### src/rtl/vending_pkg.sv
// Shared encodings for the 25c vending machine: credit states, coin/change codes and price.
// All money is counted in nickels (5c units); helpers map between codes and nickel counts.
package vending_pkg;

    typedef enum logic [2:0] {
        IDLE        = 3'd0,
        FIVE        = 3'd1,
        TEN         = 3'd2,
        FIFTEEN     = 3'd3,
        TWENTY      = 3'd4,
        TWENTY_FIVE = 3'd5
    } state_e;

    typedef enum logic [2:0] {
        ZERO        = 3'd0,
        NICKEL      = 3'd1,
        DIME        = 3'd2,
        NICKEL_DIME = 3'd3,
        DIME_DIME   = 3'd4,
        QUARTER     = 3'd5
    } coin_e;

    localparam logic [3:0] PRICE_UNITS = 4'd5;

    // Credit held by a state, in nickels; reserved/unused encodings carry no credit.
    function automatic logic [3:0] state_credit(input state_e s);
        logic [3:0] units;
        units = 4'd0;
        case (s)
            FIVE:    units = 4'd1;
            TEN:     units = 4'd2;
            FIFTEEN: units = 4'd3;
            TWENTY:  units = 4'd4;
            default: units = 4'd0;
        endcase
        return units;
    endfunction

endpackage

### src/rtl/vending_coin_value.sv
// Maps a 3-bit coin code to its value in nickels; codes 0, 6 and 7 are worth nothing.
// Purely combinational, no flow control.
module vending_coin_value
    import vending_pkg::*;
(
    input  logic [2:0] coin_i,
    output logic [3:0] units_o
);

    always_comb begin
        units_o = 4'd0;
        case (coin_i)
            NICKEL:      units_o = 4'd1;
            DIME:        units_o = 4'd2;
            NICKEL_DIME: units_o = 4'd3;
            DIME_DIME:   units_o = 4'd4;
            QUARTER:     units_o = 4'd5;
            default:     units_o = 4'd0;
        endcase
    end

endmodule

### src/rtl/vending_machine.sv
// 25c vending FSM: accumulates coins, pulses product and returns change one cycle after the completing coin.
// Accepts a coin every cycle with no backpressure; reset discards the coin on the same edge.
module vending_machine
    import vending_pkg::*;
(
    input  logic       clk,
    input  logic       reset,
    input  logic [2:0] cin,
    output logic [2:0] change,
    output logic [2:0] current_state,
    output logic       product
);

    state_e     state_q, state_d;
    logic       product_q, product_d;
    logic [2:0] change_q, change_d;

    logic [3:0] coin_units;
    logic [3:0] total_units;

    vending_coin_value u_coin_value (
        .coin_i  (cin),
        .units_o (coin_units)
    );

    // Worst case is TWENTY + quarter = 9 nickels, so 4 bits never overflow.
    assign total_units = state_credit(state_q) + coin_units;

    always_comb begin
        state_d   = state_q;
        product_d = 1'b0;
        change_d  = ZERO;
        if (state_q > TWENTY) begin
            state_d = IDLE;
        end else if (total_units >= PRICE_UNITS) begin
            state_d   = IDLE;
            product_d = 1'b1;
            change_d  = 3'(total_units - PRICE_UNITS);
        end else begin
            state_d = state_e'(total_units[2:0]);
        end
    end

    always_ff @(posedge clk) begin
        if (reset) begin
            state_q   <= IDLE;
            product_q <= 1'b0;
            change_q  <= ZERO;
        end else begin
            state_q   <= state_d;
            product_q <= product_d;
            change_q  <= change_d;
        end
    end

    assign current_state = state_q;
    assign product       = product_q;
    assign change        = change_q;

endmodule

### config.mk
export PLATFORM = ihp-sg13g2
export DESIGN_NAME = vending_machine
export DESIGN_NICKNAME = d
export VERILOG_FILES = /design/src/rtl/vending_pkg.sv /design/src/rtl/vending_coin_value.sv /design/src/rtl/vending_machine.sv
export SDC_FILE = /design/constraint.sdc
export NUM_CORES = 1
export LEC_CHECK = 0
export ABC_AREA = 1
export BUFFER_PORTS_ARGS = -buffer_cell sg13g2_buf_4
export CAP_MARGIN = 10
export CELL_PAD_IN_SITES_DETAIL_PLACEMENT = 0
export CELL_PAD_IN_SITES_GLOBAL_PLACEMENT = 2
export CORE_AREA = 25 25 88 91
export DETAILED_ROUTE_END_ITERATION = 6
export DIE_AREA = 0 0 113 116
export PLACE_DENSITY = 0.6
export SKIP_LAST_GASP = 1
export SYNTH_ARGS = -nofsm -noshare
export SYNTH_HDL_FRONTEND = slang
export SYNTH_SLANG_ARGS = --single-unit
### constraint.sdc
create_clock -name clk -period 1.1 [get_ports clk]
set_input_delay 0.11 -clock clk [delete_from_list [all_inputs] [get_ports clk]]
set_output_delay 0.11 -clock clk [all_outputs]
set_load 0.02 [all_outputs]
==> reports/results.ini, run 1 <==
[clocking]
cts_buffers=3
cts-root-buf=buf_2
clk_path_buf_depth=2
cts_tree=built
clk_pin_slew_ps=50
htreeDepth=1
postCtsHoldBufs=0
cts_sinks=7
worstSkewPairLatency_ps=150

[cells_and_area]
final_common_cell=buf_1
fill_cells=301
area_delta_synth_final_pct=47.5
nNetsFinal=96
drive_gt1_share_pct=38.9
stdcell_area_um2=1160
antenna_cells=0
mostFrequentLayoutCells=buf_1 (15), buf_4 (11), tiehi (7)

[floorplanning]
coreArea_um2=4010
die_x_um=113
die_height_um=116
dieArea_um2=13100
rows=17
n_tap_cell=0
initial_core_util_pct=19.5
io_pins=12

[grt]
grt-ovfl-total=0
antenna_found_initial=0
grtUsageTotal_pct=1.61
grt_max_degree=5
grt_pass1_vias=378
grt_pass1_wl_um=2210

[power_and_ir_drop]
clockPowerShare_pct=13.8
powerDensity_nw_per_um2=712
power.internal_w=0.000616
switching_share_pct=25.1
seqPwrFrac_pct=50.0
power.total_w=0.000823
max-vdd-ir-drop_mv=2.37
combPwrFrac_pct=36.2
p_leak_nw=180
p_switching_w=0.000207

[synth]
yosys_warnings=1
synth_area_um2=784
synth-seq-area-share_pct=43.8
ys_ff_latch=7
syn_avg_cell_area_um2=15.1
syn_inst=52
synth_cell_types=17

[timing]
timing.final.crit_period_ps=1060
worstMarginPinSlew_ps=162
rsz0062_at_grt=true
drv_fanout=0
drv_slew=0
setup_viol=0
fmax_mhz=947
max-slew-margin-rel_pct=93.6
fin_crit_sh_pct=96.0
final_hold_viol_count=0
fin_worst_skew_ps=3.25

[setup_path]
crit_path_end_kind=flip-flop
crit_required_ps=1130
reg2reg_slack_ps=40
critPathKind=reg -> reg
crit_fanout=3
crit_arrival_ps=1080
path_cells=buf_1, nand2_2, nor2_2, buf_2, xor2_1, nand2_1, buf_1, o21ai_1, nor2b_2
critPathMaxStageDelay_ps=200
cpMostUsedCell=buf_1
crit_path_top_delay_cell=dfrbpq_2
start_kind=flip-flop

[route]
drtIter0Drc=8
wl_per_cell_um=15.3
num_vias=355
routed_wl_um=1380
drc=0
drt_first_pass_iters=3
via_per_inst=3.94
ant_nets=0

[placed_design]
finalWeightedCongestion=0.494
port_buffers=11
placed_area_um2=1040
dp_hpwl_um=1200

[flow_run]
max_cap_viol_count=0

[worst_hold_path]
hp-class=in -> reg

[status]
status=finished clean

## metrics by stage
stage | hold WS [ps] | util, % | TNS, ps | cells | setup WS [ps]
2_1_floorplan | 237 | - | 0 | 58 | 47.8
3_3_place_gp | 328 | 25.9 | 0 | 76 | 5.15
3_5_place_dp | 332 | 25.9 | -27.0 | 76 | -14.7
4_1_cts | 166 | 27.0 | -0.911 | 81 | -0.911
5_1_grt | 169 | 28.8 | -484 | 90 | -82.7
6_report | 168 | 28.8 | 0 | 90 | 43.9
## worst paths after layout
path | from | to | cells past startpoint
worst min-delay path | reset | current_state[2]$_SDFF_PP0_ | 4
worst min register to register | current_state[2]$_SDFF_PP0_ | current_state[2]$_SDFF_PP0_ | 4
worst max-delay path | current_state[0]$_SDFF_PP0_ | change[1]$_SDFF_PP0_ | 9
worst max register to register | current_state[0]$_SDFF_PP0_ | change[1]$_SDFF_PP0_ | 9
## final cells by class
type                            count  area, um^2  area share, %
Clock buffer                        3        27.2           2.35
Clock inverter                      1        5.44          0.471
Inverter                            9        63.5           5.49
Multi-Input combinational cell     35         374           32.3
Sequential cell                     7         348           30.1
Tie cell                            7        50.8           4.40
Timing Repair Buffer               28         287           24.8
## power by group through the flow
stage / clock, W / combinational (W) / sequential [W]
floorplan: 0 / 0.000155 / 0.000433
global placement: 0 / 0.000275 / 0.000414
detailed placement: 0 / 0.000276 / 0.000413
CTS: 0.000120 / 0.000281 / 0.000408
global route: 0.000134 / 0.000335 / 0.000414
finish: 0.000114 / 0.000298 / 0.000411
## synth_stat cells (all sizes together)
library cell | n | area, um^2
a21oi | 3 | 38.1
dfrbpq | 7 | 343
inv | 9 | 59.9
nand2 | 11 | 98.0
nand3 | 2 | 18.1
nand4 | 1 | 10.9
nor2 | 6 | 50.8
nor2b | 4 | 47.2
o21ai | 1 | 9.07
tiehi | 1 | 7.26
xnor2 | 6 | 87.1
xor2 | 1 | 14.5
## metal layers
layer,routed length (um),share of wire (%),GRT usage [%]
Metal2,850,62,4.04
Metal3,528,38,2.55
Metal4,0,0,0
Metal5,0,0,0
## critical path: cells and delay by family (launching register included)
kind	cells	cell delay, ps
AND/OR/NAND/NOR	4	330
AO/OA/AOI/OAI	1	40
buffers and inverters	3	260
flip-flops	1	200
XOR/XNOR	1	110
## logic make-up (layout without fill, tap and decap cells)
kind of cell,count (synthesis),after routing,share of synthesized area [%]
simple gates,24,24,28.7
flops,7,7,43.8
buf+inv,9,41,7.64
xor+xnor,7,7,13.0
compound gates,4,4,6.02
other cells,1,7,0.926
## state kept, by name, summed over array words and instances, names as in the netlist
signal and cells:
change 3, product 1, current_state 3
## what timing repair did
| item | 4_1_cts | 5_1_grt |
|---|---|---|
| setup buffers | 1 | 9 |
| gates resized for setup | 0 | 5 |
| setup endpoints to repair | 4 | 7 |
| pin swaps | 1 | 5 |
(Power assumes the default switching activity.)
==> run 2, diff against run 1 <==
--- a/config.mk
+++ b/config.mk
@@ -5,15 +5,15 @@
 export SDC_FILE = /design/constraint.sdc
 export NUM_CORES = 1
 export LEC_CHECK = 0
-export ABC_AREA = 1
 export BUFFER_PORTS_ARGS = -buffer_cell sg13g2_buf_4
 export CAP_MARGIN = 10
 export CELL_PAD_IN_SITES_DETAIL_PLACEMENT = 0
 export CELL_PAD_IN_SITES_GLOBAL_PLACEMENT = 2
-export CORE_AREA = 25 25 88 91
+export CORE_AREA = 18 18 81 84
 export DETAILED_ROUTE_END_ITERATION = 6
-export DIE_AREA = 0 0 113 116
-export PLACE_DENSITY = 0.6
+export DIE_AREA = 0 0 99 102
+export PLACE_DENSITY = 0.7
+export SKIP_CTS_REPAIR_TIMING = 1
 export SKIP_LAST_GASP = 1
 export SYNTH_ARGS = -nofsm -noshare
 export SYNTH_HDL_FRONTEND = slang
==> run 2 against run 1 <==
Net effect: maximum frequency increased by 4.6%; largest cell class unchanged; final area increased by 11%; critical path depth is 3 lower; wire length up 39%; sequential share of layout area fell by 2.9 points; synthesized cell count up 37%; clock skew is 4.7 ps higher; global-route usage up 1.3 points; clock-buffer cell count unchanged; core utilization up 3.0 points; non-clock buffer count shrank 5.
==> reports/results.ini, run 2 <==
[route]
drt_first_pass_iters=4
num_vias=534
routed_wl_um=1910
drc=0
drtIter0Drc=52
ant_nets=0
via_per_inst=5.29
wl_per_cell_um=19.0

[cells_and_area]
antenna_cells=0
final_util_pct=31.9
multi_input_area_um2=573
drive_gt1_share_pct=24.8
area_delta_synth_final_pct=24.8
stdcell_area_um2=1280
ff_latch_area_um2=348
mostFrequentLayoutCells=buf_4 (11), buf_1 (10), nor2_1 (9)
nNetsFinal=107
fill_cells=286
final_common_cell=buf_4

[synth]
yosys-top-cells-area=dfrbpq_1 (34%), nor2_1 (7.1%), xnor2_1 (5.7%)
synthTopCellsByCount=nor2_1 (10), dfrbpq_1 (7), o21ai_1 (5)
yosys_warnings=1
yosysMostFrequentCell=nor2_1
synth_area_um2=1020
yosysTopAreaCellShare_pct=33.5
synth_area_leader_cell=dfrbpq_1
synth-seq-area-share_pct=33.5
syn_avg_cell_area_um2=14.4
synth_flop_cell=dfrbpq_1
syn_inst=71
synth_cell_types=27
ys_ff_latch=7

[power_and_ir_drop]
powerDensity_nw_per_um2=577
seqPwrFrac_pct=53.5
switching_share_pct=25.3
clockPowerShare_pct=15.7
max-vdd-ir-drop_mv=0.774
p_switching_w=0.000186
combPwrFrac_pct=30.8
power.internal_w=0.000550
p_leak_nw=174

[grt]
antenna_found_initial=0
grt_pass1_vias=516
grt_pass1_wl_um=3090
grt_max_degree=9
grtUsageTotal_pct=2.87
grt-ovfl-total=0

[timing]
final_hold_viol_count=0
drv_slew=0
max-slew-margin-rel_pct=95.2
fmax_mhz=991
fin_crit_sh_pct=91.8
fin_worst_skew_ps=7.94
timing.final.crit_period_ps=1010
layout_setup_ws_ps=90.4
worstMarginPinSlew_ps=122
setup_viol=0
drv_fanout=0

[setup_path]
reg2reg_slack_ps=90
crit_path_end_kind=flip-flop
crit_arrival_ps=1040
crit_fanout=7
critPathKind=reg -> reg
start_kind=flip-flop
crit_required_ps=1130

[placed_design]
finalWeightedCongestion=0.470
placed_area_um2=1200
dp_hpwl_um=1550
port_buffers=11
place_ws_ps=49.2

[floorplanning]
io_pins=12
n_tap_cell=0
die_height_um=102
rows=17
coreArea_um2=4010
initial_core_util_pct=25.5
dieArea_um2=10100
die_x_um=99

[clocking]
cts_buffers=3
cts-root-buf=buf_2
cts_tree=built
htreeDepth=1
clk_pin_slew_ps=50
clk_path_buf_depth=2
cts_sinks=7
worstSkewPairLatency_ps=160

[flow_run]
max_cap_viol_count=0

[status]
status=finished clean

[worst_hold_path]
hp-class=in -> reg

run 2: changes by cell type in the layout (fill, tap and decap cells not counted), sizes merged, moves of 3 or more:
cell | previous run | this run
o21ai | 1 | 5
nand2b | 0 | 3
nand2 | 11 | 3
inv | 10 | 5
buf | 31 | 26
a22oi | 0 | 3
and2 | 0 | 3
nor2 | 6 | 10
run 2: final cells by class:
type	instances	area share [%]
Clock inverter	1	0.426
Tie cell	7	3.98
Multi-Input combinational cell	56	44.9
Inverter	4	1.70
Timing Repair Buffer	23	19.6
Sequential cell	7	27.3
Clock buffer	3	2.13
run 2: worst paths after layout:
path                     endpoint                         from  depth (start not counted)
min            product$_SDFF_PP0_                        reset                          3
max          change[2]$_SDFF_PP0_  current_state[1]$_SDFF_PP0_                          6
min reg2reg  change[1]$_SDFF_PP0_  current_state[2]$_SDFF_PP0_                          3
max reg2reg  change[2]$_SDFF_PP0_  current_state[1]$_SDFF_PP0_                          6
run 2: power by group through the flow:
stage               combinational, W  sequential (W)  clock, W
floorplan                   0.000143        0.000406         0
global placement            0.000217        0.000398         0
detailed placement          0.000212        0.000399         0
global route                0.000256        0.000399  0.000128
CTS                         0.000213        0.000394  0.000116
finish                      0.000226        0.000394  0.000116
run 2: cells by family (layout without fill, tap and decap cells):
| family | count (synthesis) | count (layout) | share of synthesized area [%] |
|---|---|---|---|
| AND/OR/NAND/NOR | 38 | 38 | 34.2 |
| AO/OA/AOI/OAI | 12 | 12 | 11.5 |
| flip-flops | 7 | 7 | 33.5 |
| multiplexers | 1 | 1 | 1.77 |
| other | 1 | 7 | 0.709 |
| buffers and inverters | 7 | 31 | 11.2 |
| XOR/XNOR | 5 | 5 | 7.09 |
run 2: worst max-delay path, cell delays in order (launching register included):
cell      delay (ps)
dfrbpq_2         220
buf_1             90
xnor2_1           90
nand4_1          150
and4_1           130
xnor2_1          100
and2_1           110
run 2: layer usage:
| layer | vias to the layer above | global-route usage (%) | wire length, um | part of all wire [%] |
|---|---|---|---|---|
| Metal5 | - | 0 | 0 | 0 |
| Metal4 | 0 | 0 | 43 | 2.2 |
| Metal3 | 13 | 4.42 | 870 | 45 |
| Metal2 | 225 | 7.33 | 1000 | 52 |
| Metal1 | 296 | - | - | - |
run 2: per-stage QoR:
step                      hold WS (ps)  TNS [ps]  total power (W)  std cells
final                              179         0         0.000736        101
after global routing               185     -4.39         0.000782        101
after global placement             342         0         0.000615         93
after CTS                          178         0         0.000724         97
after detailed placement           333         0         0.000611         93
after floorplan                    251         0         0.000550         77
